===== config.mk =====
export PLATFORM = ihp-sg13g2
export DESIGN_NAME = line_compress_ctrl
export DESIGN_NICKNAME = d
export VERILOG_FILES = /design/src/rtl/compress_pkg.sv /design/src/rtl/lcc_stat_counters.sv /design/src/rtl/line_compress_ctrl.sv
export SDC_FILE = /design/constraint.sdc
export NUM_CORES = 1
export LEC_CHECK = 0
export BUFFER_PORTS_ARGS = -buffer_cell sg13g2_buf_1
export CAP_MARGIN = 20
export CORE_MARGIN = 20
export CORE_UTILIZATION = 30
export CTS_BUF_LIST = sg13g2_buf_16
export DETAILED_ROUTE_END_ITERATION = 10
export PLACE_DENSITY = 0.49
export SLEW_MARGIN = 5
export SYNTH_ARGS = -nofsm -noshare
export SYNTH_HDL_FRONTEND = slang
export SYNTH_SLANG_ARGS = --single-unit

===== constraint.sdc =====
create_clock -name i_clk -period 1.3 [get_ports i_clk]
set_clock_uncertainty 0.1 [all_clocks]
set_input_delay 0.065 -clock i_clk [delete_from_list [all_inputs] [get_ports i_clk]]
set_output_delay 0.065 -clock i_clk [all_outputs]
set_load 0.05 [all_outputs]

===== src/rtl/compress_pkg.sv =====
`default_nettype none
// ============================================================================
//  Package     : compress_pkg
//  Description : Shared definitions for the line compression controller:
//                pattern-code encoding, per-code encoded lengths, the
//                worst-case word size and the controller FSM state encoding.
//  Revision    : 1.0  initial release
// ============================================================================
package compress_pkg;

    // Pattern codes produced by the per-word classifier.
    typedef enum logic [2:0] {
        PAT_ZZZZ = 3'b000,
        PAT_MMMM = 3'b001,
        PAT_ZZZX = 3'b010,
        PAT_MMMX = 3'b011,
        PAT_MMXX = 3'b100,
        PAT_XXXX = 3'b101
    } pat_code_e;

    // Encoded size in bits for each pattern code.
    localparam int c_LEN_ZZZZ = 2;
    localparam int c_LEN_MMMM = 6;
    localparam int c_LEN_ZZZX = 12;
    localparam int c_LEN_MMMX = 16;
    localparam int c_LEN_MMXX = 24;
    localparam int c_LEN_XXXX = 34;

    // Worst-case encoded word: 2-bit code + raw 32-bit word.
    localparam int c_MAX_WORD_BITS = 34;

    // Number of legal pattern codes.
    localparam int c_NUM_CODES = 6;

    // Controller FSM state encoding.
    typedef enum logic [2:0] {
        ST_IDLE   = 3'd0,
        ST_CLEAR  = 3'd1,
        ST_REQ    = 3'd2,
        ST_WAIT   = 3'd3,
        ST_RESULT = 3'd4
    } lcc_state_e;

    // Codes 110/111 are not produced by a healthy classifier.
    function automatic logic is_valid_code(input logic [2:0] code);
        return (code <= 3'b101);
    endfunction

    // Codes that leave a word not fully matched by the dictionary get
    // pushed so later words can match against them.
    function automatic logic is_push_code(input logic [2:0] code);
        logic w_push;
        case (code)
            PAT_MMMX, PAT_MMXX, PAT_XXXX: w_push = 1'b1;
            default:                      w_push = 1'b0;
        endcase
        return w_push;
    endfunction

endpackage : compress_pkg
`default_nettype wire


===== src/rtl/lcc_stat_counters.sv =====
`default_nettype none
// ============================================================================
//  Module      : lcc_stat_counters
//  Description : Six saturating 8-bit hit counters, one per legal pattern
//                code. Cumulative across lines; cleared only by reset.
//                Used by line_compress_ctrl when LINE_COMPRESS_STATS_EN is
//                defined.
//  Ports       : i_clk    - clock
//                i_reset  - synchronous active-high reset
//                i_hit    - one accepted, legal classifier result this cycle
//                i_code   - pattern code of that result
//                o_cnt    - per-code hit counts
//  Revision    : 1.0  initial release
// ============================================================================
module lcc_stat_counters
    import compress_pkg::*;
(
    input  logic       i_clk,
    input  logic       i_reset,
    input  logic       i_hit,
    input  logic [2:0] i_code,
    output logic [7:0] o_cnt [c_NUM_CODES]
);

    logic [7:0] r_cnt [c_NUM_CODES];

    generate
        for (genvar g = 0; g < c_NUM_CODES; g++) begin : g_cnt
            always_ff @(posedge i_clk) begin
                if (i_reset) begin
                    r_cnt[g] <= 8'd0;
                end else if (i_hit && (i_code == 3'(g)) && (r_cnt[g] != 8'hFF)) begin
                    r_cnt[g] <= r_cnt[g] + 8'd1;
                end
            end
            assign o_cnt[g] = r_cnt[g];
        end
    endgenerate

endmodule : lcc_stat_counters
`default_nettype wire


===== src/rtl/line_compress_ctrl.sv =====
`default_nettype none
// ============================================================================
//  Module      : line_compress_ctrl
//  Description : Sequences compression of one cache line through the
//                per-word pattern classifier. Accepts a line, clears the
//                dictionary, requests words one at a time, accumulates the
//                encoded lengths, drives dictionary pushes and reports the
//                total size and compressibility of the line.
//  Ports       : i_clk / i_reset        - clock, synchronous active-high reset
//                i_line_valid/o_line_ready - line handshake (accept in IDLE)
//                o_dict_clear           - 1-cycle dictionary clear pulse
//                o_word_req/o_word_idx  - 1-cycle word classify request
//                i_code_valid/i_encoded/i_length - classifier result
//                o_dict_push            - push current word (comb. in WAIT)
//                o_result_valid/i_result_ready - result handshake
//                o_total_bits/o_compressible/o_code_err - line result
//                o_stat_cnt             - per-code hit counters (optional)
//  Config      : LINE_COMPRESS_STATS_EN - adds lcc_stat_counters and the
//                o_stat_cnt port.
//  Revision    : 1.0  initial release
// ============================================================================
module line_compress_ctrl
    import compress_pkg::*;
#(
    parameter int WORDS_PER_LINE = 16,
    parameter int THRESHOLD_BITS = 256,
    parameter int TOT_W          = $clog2(WORDS_PER_LINE * 34 + 1),
    parameter int IDX_W          = $clog2(WORDS_PER_LINE)
) (
    input  logic             i_clk,
    input  logic             i_reset,
    input  logic             i_line_valid,
    output logic             o_line_ready,
    output logic             o_dict_clear,
    output logic             o_word_req,
    output logic [IDX_W-1:0] o_word_idx,
    input  logic             i_code_valid,
    input  logic [2:0]       i_encoded,
    input  logic [5:0]       i_length,
    output logic             o_dict_push,
    output logic             o_result_valid,
    input  logic             i_result_ready,
    output logic [TOT_W-1:0] o_total_bits,
    output logic             o_compressible,
`ifdef LINE_COMPRESS_STATS_EN
    output logic [7:0]       o_stat_cnt [c_NUM_CODES],
`endif
    output logic             o_code_err
);

    localparam logic [IDX_W-1:0] c_LAST_IDX = IDX_W'(WORDS_PER_LINE - 1);

    lcc_state_e       r_state;
    lcc_state_e       w_next_state;
    logic [IDX_W-1:0] r_idx;
    logic [TOT_W-1:0] r_total;
    logic             r_err;

    logic             w_code_ok;
    logic             w_take;
    logic [5:0]       w_add_len;

    // A result is consumed only while waiting for one.
    assign w_take    = (r_state == ST_WAIT) && i_code_valid;
    assign w_code_ok = is_valid_code(i_encoded);
    // Illegal codes are charged as an uncompressed word.
    assign w_add_len = w_code_ok ? i_length : 6'(c_MAX_WORD_BITS);

    // ------------------------------------------------------------------
    // FSM: state register
    // ------------------------------------------------------------------
    always_ff @(posedge i_clk) begin
        if (i_reset) begin
            r_state <= ST_IDLE;
        end else begin
            r_state <= w_next_state;
        end
    end

    // ------------------------------------------------------------------
    // FSM: next-state logic
    // ------------------------------------------------------------------
    always_comb begin
        w_next_state = r_state;
        case (r_state)
            ST_IDLE:   if (i_line_valid) w_next_state = ST_CLEAR;
            ST_CLEAR:  w_next_state = ST_REQ;
            ST_REQ:    w_next_state = ST_WAIT;
            ST_WAIT: begin
                if (i_code_valid) begin
                    w_next_state = (r_idx == c_LAST_IDX) ? ST_RESULT : ST_REQ;
                end
            end
            ST_RESULT: if (i_result_ready) w_next_state = ST_IDLE;
            default:   w_next_state = ST_IDLE;
        endcase
    end

    // ------------------------------------------------------------------
    // FSM: outputs (state decode; push is the only input-dependent one)
    // ------------------------------------------------------------------
    always_comb begin
        o_line_ready   = (r_state == ST_IDLE);
        o_dict_clear   = (r_state == ST_CLEAR);
        o_word_req     = (r_state == ST_REQ);
        o_result_valid = (r_state == ST_RESULT);
        o_dict_push    = w_take && is_push_code(i_encoded);
    end

    // ------------------------------------------------------------------
    // Datapath: word index, length accumulator and error flag
    // ------------------------------------------------------------------
    always_ff @(posedge i_clk) begin
        if (i_reset) begin
            r_idx   <= '0;
            r_total <= '0;
            r_err   <= 1'b0;
        end else begin
            if ((r_state == ST_IDLE) && i_line_valid) begin
                r_idx   <= '0;
                r_total <= '0;
                r_err   <= 1'b0;
            end else if (w_take) begin
                r_total <= r_total + TOT_W'(w_add_len);
                if (!w_code_ok) begin
                    r_err <= 1'b1;
                end
                // Index stays on the last word so it remains meaningful
                // while the result is held.
                if (r_idx != c_LAST_IDX) begin
                    r_idx <= r_idx + 1'b1;
                end
            end
        end
    end

    assign o_word_idx   = r_idx;
    assign o_total_bits = r_total;
    assign o_code_err   = r_err;
    // Only meaningful while a result is presented; low otherwise so the
    // reset value is not reported as compressible.
    assign o_compressible = (r_state == ST_RESULT) &&
        ({{(32 - TOT_W){1'b0}}, r_total} <= 32'(THRESHOLD_BITS));

`ifdef LINE_COMPRESS_STATS_EN
    lcc_stat_counters u_stats (
        .i_clk   (i_clk),
        .i_reset (i_reset),
        .i_hit   (w_take && w_code_ok),
        .i_code  (i_encoded),
        .o_cnt   (o_stat_cnt)
    );
`endif

endmodule : line_compress_ctrl
`default_nettype wire

=== After elaboration in Yosys (flattened, before gate mapping) ===
Cells that the tools add are included.

* Add/sub/neg operators: 2
* Order comparisons: 2
* Eq/ne operators: 12
* Muxes and demuxes: 7
* Bitwise logic cells: 1
* Reductions and logical operators: 10

{| class="wikitable"
|+ Operator list
! kind !! number
|-
| 3-bit case mux with 5 select lines || 1
|-
| 3-bit two-way mux || 4
|-
| 10-bit by 6-bit adder with 10-bit output || 1
|-
| 10-bit by 9-bit less-or-equal comparator with 1-bit output (second input constant) || 1
|-
| 3-bit by 2-bit == test with 1-bit output (second input constant) || 3
|-
| 3-bit == test (second input constant) || 3
|-
| 6-bit two-way mux || 1
|-
| 4-bit by 1-bit adder with 4-bit output (second input constant) || 1
|-
| 4-bit == test (second input constant) || 1
|-
| 1-bit logical AND || 4
|-
| 2-bit inequality test (second input constant) || 2
|-
| 4-bit inequality test (second input constant) || 1
|-
| 2-bit AND reduction || 2
|-
| 3-bit by 1-bit == test with 1-bit output (second input constant) || 1
|-
| 3-bit less-or-equal comparator (second input constant) || 1
|-
| 3-bit logical NOT || 1
|-
| 3-bit AND reduction || 1
|-
| 3-bit OR reduction || 1
|-
| 2-bit by 1-bit inequality test with 1-bit output (second input constant) || 1
|-
| 2-bit OR reduction || 1
|-
| 1-bit two-way mux || 1
|-
| 1-bit inverter || 1
|}

* Register bits: 18
* Output and inout bits: 21
* Logic and storage cells: 38

=== Logic depth before layout (Yosys ltp) ===
Gate-level depths: netlist of the first run.

* Depth in word-level cells: 4
* Depth in mapped cells: 8

=== Least setup slack after synthesis of the first run ===
No wires, ideal clock.

* Path type: flip-flop to flip-flop
* Start: register r_total[1] (netlist: o_total_bits[1])
* End: register r_total[9] (netlist: o_total_bits[9])
* Library setup time: 0.122 ns
* Arrival time: 1.332 ns
* Required time: 1.078 ns
* Slack: -0.254 ns
* Stages on the path, launching flop included: 9
* Cells stage by stage: dfrbpq_1 or2_1 nand3_1 buf_8 o21ai_1 o21ai_1 and3_1 nor3_2 mux2_1

* Word-level cells in the longest chain between the ends: 1

{| class="wikitable"
|+ RTL lines
! what !! line !! source
|-
| from (decl) || line_compress_ctrl.sv:56 || <nowiki>logic [TOT_W-1:0] r_total;</nowiki>
|-
| from (signal assigned) || line_compress_ctrl.sv:124 || <nowiki>r_total <= r_total + TOT_W'(w_add_len);</nowiki>
|-
| 10-bit by 6-bit adder with 10-bit output || line_compress_ctrl.sv:124 ||
|}

No other way between the ends.
A chain may end at the register's enable or synchronous reset.

=== Worst setup path after layout of the first run ===
* Start: register r_total[1] (netlist: o_total_bits[1])
* End: register r_total[5] (netlist: o_total_bits[5])

The elaborated chain is that of the path after synthesis.

==> impl_metrics.csv, run 1 <==
group,metric,value,unit
outcome,outcome,"finished, violations left",
outcome,violations,"setup timing",
global_routing,antenna_found_initial,0,
cells_and_area,drive_above_1_share,7.94,%
cells_and_area,nNetsFinal,290,
run,drv_cap,0,
clock_tree,clkSinkCount,18,
worst_setup_path,critical_path.cell_chain,"nand3b_1, nand3_1, buf_4, nand3_1, a221oi_1, a221oi_1, a21o_1, a21oi_1",
global_routing,grt_max_degree,9,
timing,rsz0062_at_grt,"true",
die,ioPinCount,35,
drt,drt_first_pass_iters,4,
cells_and_area,num_antenna_cells,0,
worst_setup_path,crit_type,"reg -> reg",
cells_and_area,utilization,42.9,%
yosys,ys.flop_type,"dfrbpq_1",
global_routing,overflow,0,
clock_tree,cts_tree,"built",
timing,finalSetupTns,-143,ps
die,initial_utilization,31.2,%
global_routing,grt.metal2_usage,12.7,%
drt,ant_nets,0,
drt,vias,1490,
clock_tree,root_buffer,"buf_16",
timing,period_share,106,%
placement,hpwl,4570,um
yosys,synth_top_cell_by_area,"dfrbpq_1",
worst_setup_path,path_delay_family,"compound AO/OA/AOI/OAI gates",
drt,drc_errors,0,
cells_and_area,area_growth,37.5,%
timing,relSlewSlack,91.0,%
worst_setup_path,cp_num_cells,8,
global_routing,metal4_usage,0,%
drt,routedWlPerCell,20.7,um
die,well_tap_count,0,
placement,numPlacedInstances,263,
clock_tree,cts_hold_buf,0,
yosys,synth.most_common_cell,"nor2_1",
timing,fin_crit,1370,ps
pwr,powerDensity,497,mW/mm^2
clock_tree,cts_made_buffers,5,
cells_and_area,final_cells,277,
timing,fmaxAchievable,0.728,GHz
drt,wl,5750,um
clock_tree,clock_path_buffers,2,
global_routing,grt_pass1_vias,1492,
global_routing,top_usage_layer,"Metal2",
timing,drv_fanout,0,
timing,setup_violations,5,
drt,drt-initial-drc-count,67,
worst_hold_path,hold_path.class,"in -> reg",
die,fp.coreArea,0.00780,sq mm
worst_setup_path,path_buf_inv,1,
timing,setup_ws,-74.4,ps
yosys,synth.top_cells.by_area,"dfrbpq_1 36%, a21oi_1 6.3%, nor2_1 6.0%, nand3_1 5.2%, o21ai_1 4.9%",
timing,tightest_slew,225,ps
global_routing,grt_pass1_wl,9370,um
placement,gp_congestion,0.487,
worst_hold_path,hold_depth,4,
pwr,power.leakage,288,nW
clock_tree,clkLatencyLatePin,130,ps
yosys,synth_common_cells,"20 x nor2_1, 18 x dfrbpq_1, 17 x a21oi_1, 15 x nand2_1, 14 x nand3_1",
worst_setup_path,cp.arrival,1280,ps
clock_tree,cts.clk_slew.worst_paths,20,ps
global_routing,track_usage,4.83,%
yosys,ys_seq_elements,18,
drt,wl_metal3,2370,um
global_routing,gr-usage-metal3,7.36,%
worst_setup_path,cp_data_required_time,1210,ps
die,die_height,130,um
yosys,avgSynthCellArea,13.5,sq um
worst_setup_path,start_kind,"flop",
timing,slew_viol_final,0,
worst_setup_path,cp_max_fo,6,
yosys,synth_warnings,1,
worst_setup_path,reg2reg_depth,8,
yosys,netlist_instances,180,
drt,routedLengthmetal2,3270,um
pwr,irDropWorstVdd,3600,uV
worst_setup_path,crit_slowest_cell,"a221oi_1",
drt,via_per_inst,5.38,
yosys,syn_area,0.00243,sq mm
timing,hold_violations,0,
worst_setup_path,crit_path_end_kind,"flop",
die,design.die.area,0.0169,sq mm
worst_setup_path,worst_path_largest_cell_delay,230,ps
yosys,yosys.area.top_type_share,36.3,%
die,rows,23,
placement,port_buffers,34,
yosys,seq_area_frac_synth,36.3,%
clock_tree,htree_levels,2,
die,die_x,130,um
yosys,synth.distinct_cells,30,
drt,wl_metal4,102,um
area by class of cell:
type	count	area [sq um]
clock inverters	3	16.3
flip-flops and latches	18	885
repair buffers	80	630
clock buffers	5	227
inverters	11	59.9
multi-input cells	142	1400
tie cells	18	131
fillers	527	4460
sequential cells by signal, indices dropped and copies added, names as in the netlist:
| register | count |
|---|---|
| r_state | 3 |
| o_total_bits | 10 |
| o_word_idx | 4 |
| o_code_err | 1 |
worst reg2reg max path, stage by stage (launching register included):
cell and delay, ps:
dfrbpq_2 180, nand3b_1 100, nand3_1 60, buf_4 110, nand3_1 150, a221oi_1 230, a221oi_1 130, a21o_1 130
a21oi_1 60
report_power, final:
group	switching [mW]	internal [mW]	total (mW)
Sequential	0.00296	0.761	0.764
Clock	0.196	0.566	0.762
Combinational	0.0913	0.0463	0.138
per-layer routing:
metal | vias to the layer above | part of all wire, %
Metal4 | 0 | 1.8
Metal3 | 24 | 41
Metal1 | 825 | -
Metal2 | 641 | 57
Metal5 | - | 0
cells in the final DEF (no fill, tap or decap), types with 3 or more instances in the layout:
master / count
a21o_1: 3
a21oi_1: 17
a221oi_1: 5
a22oi_1: 6
and2_1: 10
and3_1: 4
and4_1: 3
buf_1: 70
buf_16: 5
buf_2: 6
buf_4: 3
dfrbpq_1: 16
inv_1: 14
nand2_1: 14
nand2b_1: 5
nand3_1: 14
nor2_1: 20
nor3_1: 8
nor4_1: 3
o21ai_1: 13
tiehi: 18
xnor2_1: 3
final timing paths:
check	start	end	slack (ps)
min	i_result_ready	r_state[2]$_SDFFE_PP0P_	40
max	o_total_bits[1]$_SDFFE_PP0P_	o_total_bits[5]$_SDFFE_PP0P_	-70
min reg2reg	o_code_err$_SDFFE_PP0P_	o_code_err$_SDFFE_PP0P_	190
max reg2reg	o_total_bits[1]$_SDFFE_PP0P_	o_total_bits[5]$_SDFFE_PP0P_	-70
cells by family (layout without fill, tap and decap cells):
family                 Yosys count  after routing  synth area share [%]
AND/OR/NAND/NOR                 93             93                  34.9
AO/OA/AOI/OAI                   44             44                  18.4
buffers and inverters           19             99                  6.94
flip-flops                      18             18                  36.3
XOR/XNOR                         4              4                  2.39
other                            1             18                 0.299
multiplexers                     1              1                 0.746
repair_timing:
action | CTS | global route
setup buffers | 3 | 3
resized for setup | 1 | 7
endpoints found under the setup margin | 7 | 10
pin swaps | 3 | 6
stage by stage:
step                      power, mW  hold WS (ps)  setup slack [ps]  area, sq um
after detailed placement      0.903           172              -124         3000
after global placement        0.904           173              -118         3000
after CTS                      1.68          29.1             -88.3         3270
after floorplan               0.855          20.9             -92.1         2570
after global routing           1.72          41.8              -212         3340
final                          1.66          35.8             -74.4         3340
(Power assumes the default switching activity.)
==> inputs of run 2 (changes only) <==
- ABC_AREA: default -> 1
- BUFFER_PORTS_ARGS: -buffer_cell sg13g2_buf_1 -> -buffer_cell sg13g2_buf_2
- CORE_MARGIN: 20 -> default
- PLACE_DENSITY: 0.49 -> 0.5
==> run 2 against run 1 <==
Compared with the run above: the flow now finishes without violations; critical endpoint is now o_total_bits[7]$_SDFFE_PP0P_; critical path depth increased by 4; worst setup slack improved by 110 ps; final area decreased by 15%; area after synthesis decreased by 19%.
==> impl_metrics.csv, run 2 <==
group,metric,value,unit
timing,drv_fanout,0,
cells_and_area,largest_reg_flops,10,
worst_setup_path,start_kind,"flop",
placement,pre_cts_slack,-4.21,ps
yosys,syn_area,0.00196,sq mm
cells_and_area,final_cell_mix,"34 x buf_2, 21 x inv_1, 21 x a21oi_1, 21 x buf_1, 18 x tiehi",
clock_tree,cts_tree,"built",
global_routing,grt_pass1_wl,6740,um
global_routing,antenna_found_initial,0,
worst_setup_path,path_buf_inv,2,
cells_and_area,nNetsFinal,237,
clock_tree,clkLatencyLatePin,130,ps
worst_setup_path,crit_path_end_kind,"flop",
drt,via_per_inst,4.85,
timing,slew_viol_final,0,
worst_setup_path,critical_path.cell_chain,"inv_2, nand3_1, a21oi_2, o21ai_1, nand2_1, nand2_2, nand2_2, nand3_1, nand3_1, buf_1, nand2_1, nor2_1",
clock_tree,cts.clk_slew.worst_paths,20,ps
die,fp.coreArea,0.00636,sq mm
worst_setup_path,cp_num_cells,12,
timing,finalSetupTns,0,ps
clock_tree,root_buffer,"buf_16",
die,well_tap_count,0,
cells_and_area,utilization,44.9,%
worst_setup_path,cpMostUsedCell,"nand3_1",
worst_setup_path,r2r_setup_slack,40,ps
drt,vias,1087,
placement,port_buffers,34,
timing,relSlewSlack,89.8,%
yosys,ys_seq_elements,18,
yosys,synth_common_cells,"21 x a21oi_1, 20 x inv_1, 18 x dfrbpq_1, 15 x nor2_1",
cells_and_area,final_cells,224,
yosys,synth.most_common_cell,"a21oi_1",
yosys,synth.top_cells.by_area,"dfrbpq_1 45%, a21oi_1 9.7%, inv_1 5.6%, nor2_1 5.6%, o21ai_1 5.1%",
worst_setup_path,cp_data_required_time,1210,ps
worst_setup_path,reg2reg_depth,12,
die,design.die.area,0.0134,sq mm
timing,rsz0062_at_grt,"true",
die,die_height,116,um
drt,drt_first_pass_iters,4,
drt,drc_errors,0,
placement,numPlacedInstances,211,
die,rows,21,
die,initial_utilization,30.8,%
timing,setup_violations,0,
die,die_x,116,um
worst_setup_path,r2r_start,"o_total_bits[1]$_SDFFE_PP0P_",
cells_and_area,area_growth,45.6,%
cells_and_area,drive_above_1_share,26.3,%
worst_setup_path,worst_path_largest_cell_delay,180,ps
worst_setup_path,crit_slowest_cell,"dfrbpq_2",
global_routing,overflow,0,
drt,ant_nets,0,
run,drv_cap,0,
yosys,ys.flop_type,"dfrbpq_1",
yosys,synth_top_cell_by_area,"dfrbpq_1",
worst_setup_path,crit_start,"o_total_bits[1]$_SDFFE_PP0P_",
clock_tree,clock_path_buffers,2,
pwr,power.leakage,234,nW
timing,fin_crit,1260,ps
clock_tree,clkSinkCount,18,
worst_setup_path,crit_end,"o_total_bits[7]$_SDFFE_PP0P_",
yosys,yosys.area.top_type_share,45.0,%
pwr,irDropWorstVdd,4390,uV
placement,hpwl,3480,um
global_routing,track_usage,4.58,%
timing,period_share,97.0,%
pwr,powerDensity,608,mW/mm^2
cells_and_area,fillers,411,
yosys,synth.distinct_cells,23,
cells_and_area,num_antenna_cells,0,
timing,fmaxAchievable,0.793,GHz
placement,gp_congestion,0.467,
placement,postPlaceCellArea,0.00254,sq mm
timing,hold_violations,0,
drt,wl,4270,um
drt,routedWlPerCell,19.1,um
yosys,seq_area_frac_synth,45.0,%
yosys,avgSynthCellArea,13.7,sq um
global_routing,grt_pass1_vias,1140,
worst_setup_path,cp.arrival,1180,ps
timing,setup_ws,39.2,ps
cells_and_area,stdcell_area,0.00286,sq mm
global_routing,grt_max_degree,9,
worst_hold_path,hold_path.class,"in -> reg",
yosys,synth_warnings,1,
outcome,outcome,"complete, no violations",
worst_setup_path,worstReg2RegEnd,"o_total_bits[7]$_SDFFE_PP0P_",
timing,tightest_slew,255,ps
worst_setup_path,cp_max_fo,3,
worst_setup_path,crit_type,"reg -> reg",
drt,drt-initial-drc-count,51,
worst_setup_path,path_delay_family,"simple AND/OR/NAND/NOR gates",
cells_and_area,final_common_cell,"buf_2",
clock_tree,htree_levels,2,
die,ioPinCount,35,
yosys,netlist_instances,143,
clock_tree,cts_made_buffers,5,
## run 2: cell types whose count changed in the layout (fill, tap and decap cells not counted), moves of 4 or more
cell | before | now
a22oi_1 | 6 | 0
buf_1 | 70 | 21
a221oi_1 | 5 | 0
a21oi_1 | 17 | 21
nor2b_1 | 0 | 8
and2_1 | 10 | 2
nand2_1 | 14 | 9
nand2_2 | 1 | 6
buf_2 | 6 | 34
nand3_1 | 14 | 6
nor2_1 | 20 | 14
inv_1 | 14 | 21
## run 2: worst reg2reg max path: stages (launching register included)
cell      delay [ps]
dfrbpq_2         180
inv_2             40
nand3_1          120
a21oi_2           90
o21ai_1           80
nand2_1           60
nand2_2           50
nand2_2           40
nand3_1          110
nand3_1           90
buf_1             90
nand2_1           50
nor2_1            50
## run 2: final cells by class
cell class	instances	area, sq um	share of cell area (%)
Timing Repair Buffer	58	515	18.0
Sequential cell	18	887	31.1
Inverter	21	123	4.32
Clock inverter	3	16.3	0.572
Tie cell	18	131	4.57
Multi-Input combinational cell	101	956	33.5
Clock buffer	5	227	7.94
## run 2: worst min path at each step
stage                                         to   startpoint  depth (start not counted)  slack (ps)
global placement         r_state[2]$_SDFFE_PP0P_      i_reset                          2         100
global route        o_total_bits[0]$_SDFFE_PP0P_  i_length[0]                          3          60
floorplan                r_state[2]$_SDFFE_PP0P_      i_reset                          1          20
detailed placement       r_state[2]$_SDFFE_PP0P_      i_reset                          2         100
CTS                 o_total_bits[0]$_SDFFE_PP0P_  i_length[0]                          3          50
finish              o_total_bits[0]$_SDFFE_PP0P_  i_length[0]                          3          60
## run 2: through the flow
step	power, mW	hold slack, ps
finish	1.74	56.3
global route	1.80	57.0
CTS	1.74	48.7
detailed placement	0.965	99.6
global placement	0.962	95.6
floorplan	0.903	17.7
## run 2: kinds of logic (layout without fill, tap and decap cells)
family,Yosys count,after routing,synth area share (%)
other,1,18,0.370
buffers and inverters,23,87,7.22
XOR/XNOR,6,6,4.44
AO/OA/AOI/OAI,34,34,16.3
flip-flops,18,18,45.0
AND/OR/NAND/NOR,61,61,26.7
## run 2: timing repair
item | in CTS | in global routing
resized for setup | 0 | 6
setup endpoints to repair | 0 | 11
setup buffers | 0 | 4
hold buffers | 1 | 0
hold endpoints to repair | 1 | 0
## run 2: layer usage
| layer | up-vias | wire length, um | GRT usage (%) |
|---|---|---|---|
| Metal5 | - | 0 | 0 |
| Metal1 | 624 | - | - |
| Metal2 | 455 | 2470 | 11.9 |
| Metal4 | 0 | 41 | 0 |
| Metal3 | 8 | 1760 | 7.02 |
## run 2: power by group
group,switching [mW],total (mW),internal (mW)
logic,0.121,0.187,0.0656
registers,0.00796,0.780,0.772
clock network,0.202,0.769,0.566
==> inputs of run 3 (changes only) <==
- BUFFER_PORTS_ARGS: -buffer_cell sg13g2_buf_2 -> -buffer_cell sg13g2_buf_4
==> run 3 against run 2 <==
Compared with the run above: sequential share of layout area is 2.2 points lower; wire length grew 3.5%; clock power about the same; utilization grew 3.4 points; count of clock-buffer cells in the layout stayed put; final area grew 7.6%; sequential power is essentially flat; non-clock buffer count up 7; critical path depth did not move.
==> impl_metrics.csv, run 3 (synthesis results as in run 2) <==
group,metric,value,unit
worst_setup_path,crit_start,"o_total_bits[1]$_SDFFE_PP0P_",
worst_setup_path,worstReg2RegEnd,"o_total_bits[7]$_SDFFE_PP0P_",
timing,period_share,98.5,%
clock_tree,cts_made_buffers,5,
worst_setup_path,cp_data_required_time,1210,ps
worst_setup_path,start_kind,"flop",
placement,port_buffers,34,
cells_and_area,largest_reg_flops,10,
cells_and_area,final_common_cell,"buf_4",
drt,drt-initial-drc-count,76,
worst_setup_path,worst_path_largest_cell_delay,180,ps
clock_tree,clkSinkCount,18,
global_routing,grt_max_degree,9,
placement,hpwl,3600,um
cells_and_area,final_cell_mix,"34 x buf_4, 28 x buf_1, 22 x inv_1, 21 x a21oi_1, 18 x tiehi",
timing,setup_violations,0,
clock_tree,cts_tree,"built",
worst_setup_path,r2r_setup_slack,20,ps
drt,wl,4420,um
drt,drc_errors,0,
drt,routedWlPerCell,19.1,um
cells_and_area,nNetsFinal,244,
worst_setup_path,r2r_start,"o_total_bits[1]$_SDFFE_PP0P_",
cells_and_area,num_antenna_cells,0,
worst_setup_path,cpMostUsedCell,"nand3_1",
worst_setup_path,crit_end,"o_total_bits[7]$_SDFFE_PP0P_",
clock_tree,root_buffer,"buf_16",
clock_tree,clkLatencyLatePin,130,ps
die,die_x,116,um
worst_hold_path,hold_depth,3,
timing,timing.hold.ws,31.5,ps
worst_setup_path,path_delay_family,"simple AND/OR/NAND/NOR gates",
worst_hold_path,hold_path.class,"in -> reg",
run,drv_cap,0,
die,well_tap_count,0,
timing,relSlewSlack,88.8,%
pwr,irDropWorstVdd,2680,uV
global_routing,grt_pass1_vias,1147,
drt,ant_nets,0,
cells_and_area,drive_above_1_share,25.5,%
drt,via_per_inst,4.83,
cells_and_area,fillers,388,
timing,finalSetupTns,0,ps
die,design.die.area,0.0134,sq mm
global_routing,grt_pass1_wl,7240,um
clock_tree,cts.clk_slew.worst_paths,20,ps
drt,drt_first_pass_iters,4,
global_routing,antenna_found_initial,0,
worst_setup_path,crit_path_end_kind,"flop",
worst_setup_path,crit_type,"reg -> reg",
worst_setup_path,cp.arrival,1190,ps
timing,fmaxAchievable,0.781,GHz
worst_setup_path,critical_path.cell_chain,"inv_2, nand3_1, a21oi_2, o21ai_1, nand2_1, nand2_2, nand2_2, nand3_1, nand3_1, buf_1, nand2_1, nor2_1",
die,fp.coreArea,0.00636,sq mm
die,die_height,116,um
timing,fin_crit,1280,ps
worst_setup_path,crit_slowest_cell,"dfrbpq_2",
die,ioPinCount,35,
clock_tree,htree_levels,2,
worst_setup_path,cp_max_fo,3,
worst_setup_path,reg2reg_depth,12,
worst_setup_path,cp_num_cells,12,
cells_and_area,multiInputGateArea,960,sq um
timing,slew_viol_final,0,
cells_and_area,regArea,887,sq um
timing,rsz0062_at_grt,"true",
drt,vias,1116,
pwr,powerDensity,573,mW/mm^2
timing,drv_fanout,0,
drt,routedLengthmetal2,2570,um
cells_and_area,area_growth,56.7,%
drt,wl_metal4,69,um
global_routing,track_usage,4.97,%
clock_tree,clock_path_buffers,2,
die,initial_utilization,30.8,%
pwr,power,1.76,mW
timing,tightest_slew,280,ps
timing,hold_violations,0,
cells_and_area,utilization,48.3,%
pwr,power.leakage,225,nW
global_routing,overflow,0,
worst_setup_path,path_buf_inv,2,
outcome,outcome,"complete, no violations",
drt,wl_metal3,1780,um
placement,gp_congestion,0.467,
die,rows,21,
## run 3: cell count changes in the layout (fill, tap and decap cells not counted)
cell / before / now
inv_1: 21 / 22
nor2_1: 14 / 13
buf_4: 1 / 34
inv_2: 2 / 1
buf_8: 1 / 0
nor2_2: 2 / 3
buf_1: 21 / 28
buf_2: 34 / 2
## run 3: metal layers
metal / GRT usage [%] / share of wire [%]
Metal2: 13.7 / 58
Metal3: 7.10 / 40
Metal4: 0 / 1.6
Metal5: 0 / 0
## run 3: metrics by stage
step / cells / instance area [sq um] / setup WS (ps)
after floorplan: 160 / 2100 / -50.6
after global placement: 215 / 2740 / 6.42
after detailed placement: 215 / 2740 / 0.128
after CTS: 231 / 3050 / 5.07
after global routing: 231 / 3070 / -133
final: 231 / 3070 / 20.1
## run 3: worst reg2reg max path, stage by stage (launching register included)
cell and delay [ps]:
dfrbpq_2 180, inv_2 40, nand3_1 120, a21oi_2 100
o21ai_1 80, nand2_1 60, nand2_2 60, nand2_2 40
nand3_1 110, nand3_1 90, buf_1 90, nand2_1 50
nor2_1 50
## run 3: timing repair
action | 4_1_cts | 5_1_grt
hold buffers | 1 | 0
endpoints found under the setup margin | 2 | 8
setup buffers | 7 | 2
gates resized for setup | 1 | 4
pin swaps | 1 | 9
hold endpoints to repair | 1 | 0
## run 3: how the worst min path moves through the flow
stage	end	start	slack (ps)
4_1_cts	o_total_bits[0]$_SDFFE_PP0P_	i_length[0]	30
3_5_place_dp	r_state[2]$_SDFFE_PP0P_	i_reset	100
6_report	o_total_bits[0]$_SDFFE_PP0P_	i_length[0]	30
2_1_floorplan	r_state[2]$_SDFFE_PP0P_	i_reset	20
5_1_grt	o_total_bits[0]$_SDFFE_PP0P_	i_length[0]	40
3_3_place_gp	r_state[2]$_SDFFE_PP0P_	i_reset	100
## run 3: where the power goes
group	total, mW	switching, mW	internal [mW]
clock network	0.769	0.203	0.566
registers	0.780	0.00739	0.772
logic	0.211	0.126	0.0854
## run 3: area by class of cell
cell class                      instances  share of cell area, %
Clock inverter                          3                  0.531
Tie cell                               18                   4.25
Inverter                               21                   3.96
Clock buffer                            5                   7.38
Multi-Input combinational cell        101                   31.2
Timing Repair Buffer                   65                   23.8
Sequential cell                        18                   28.9
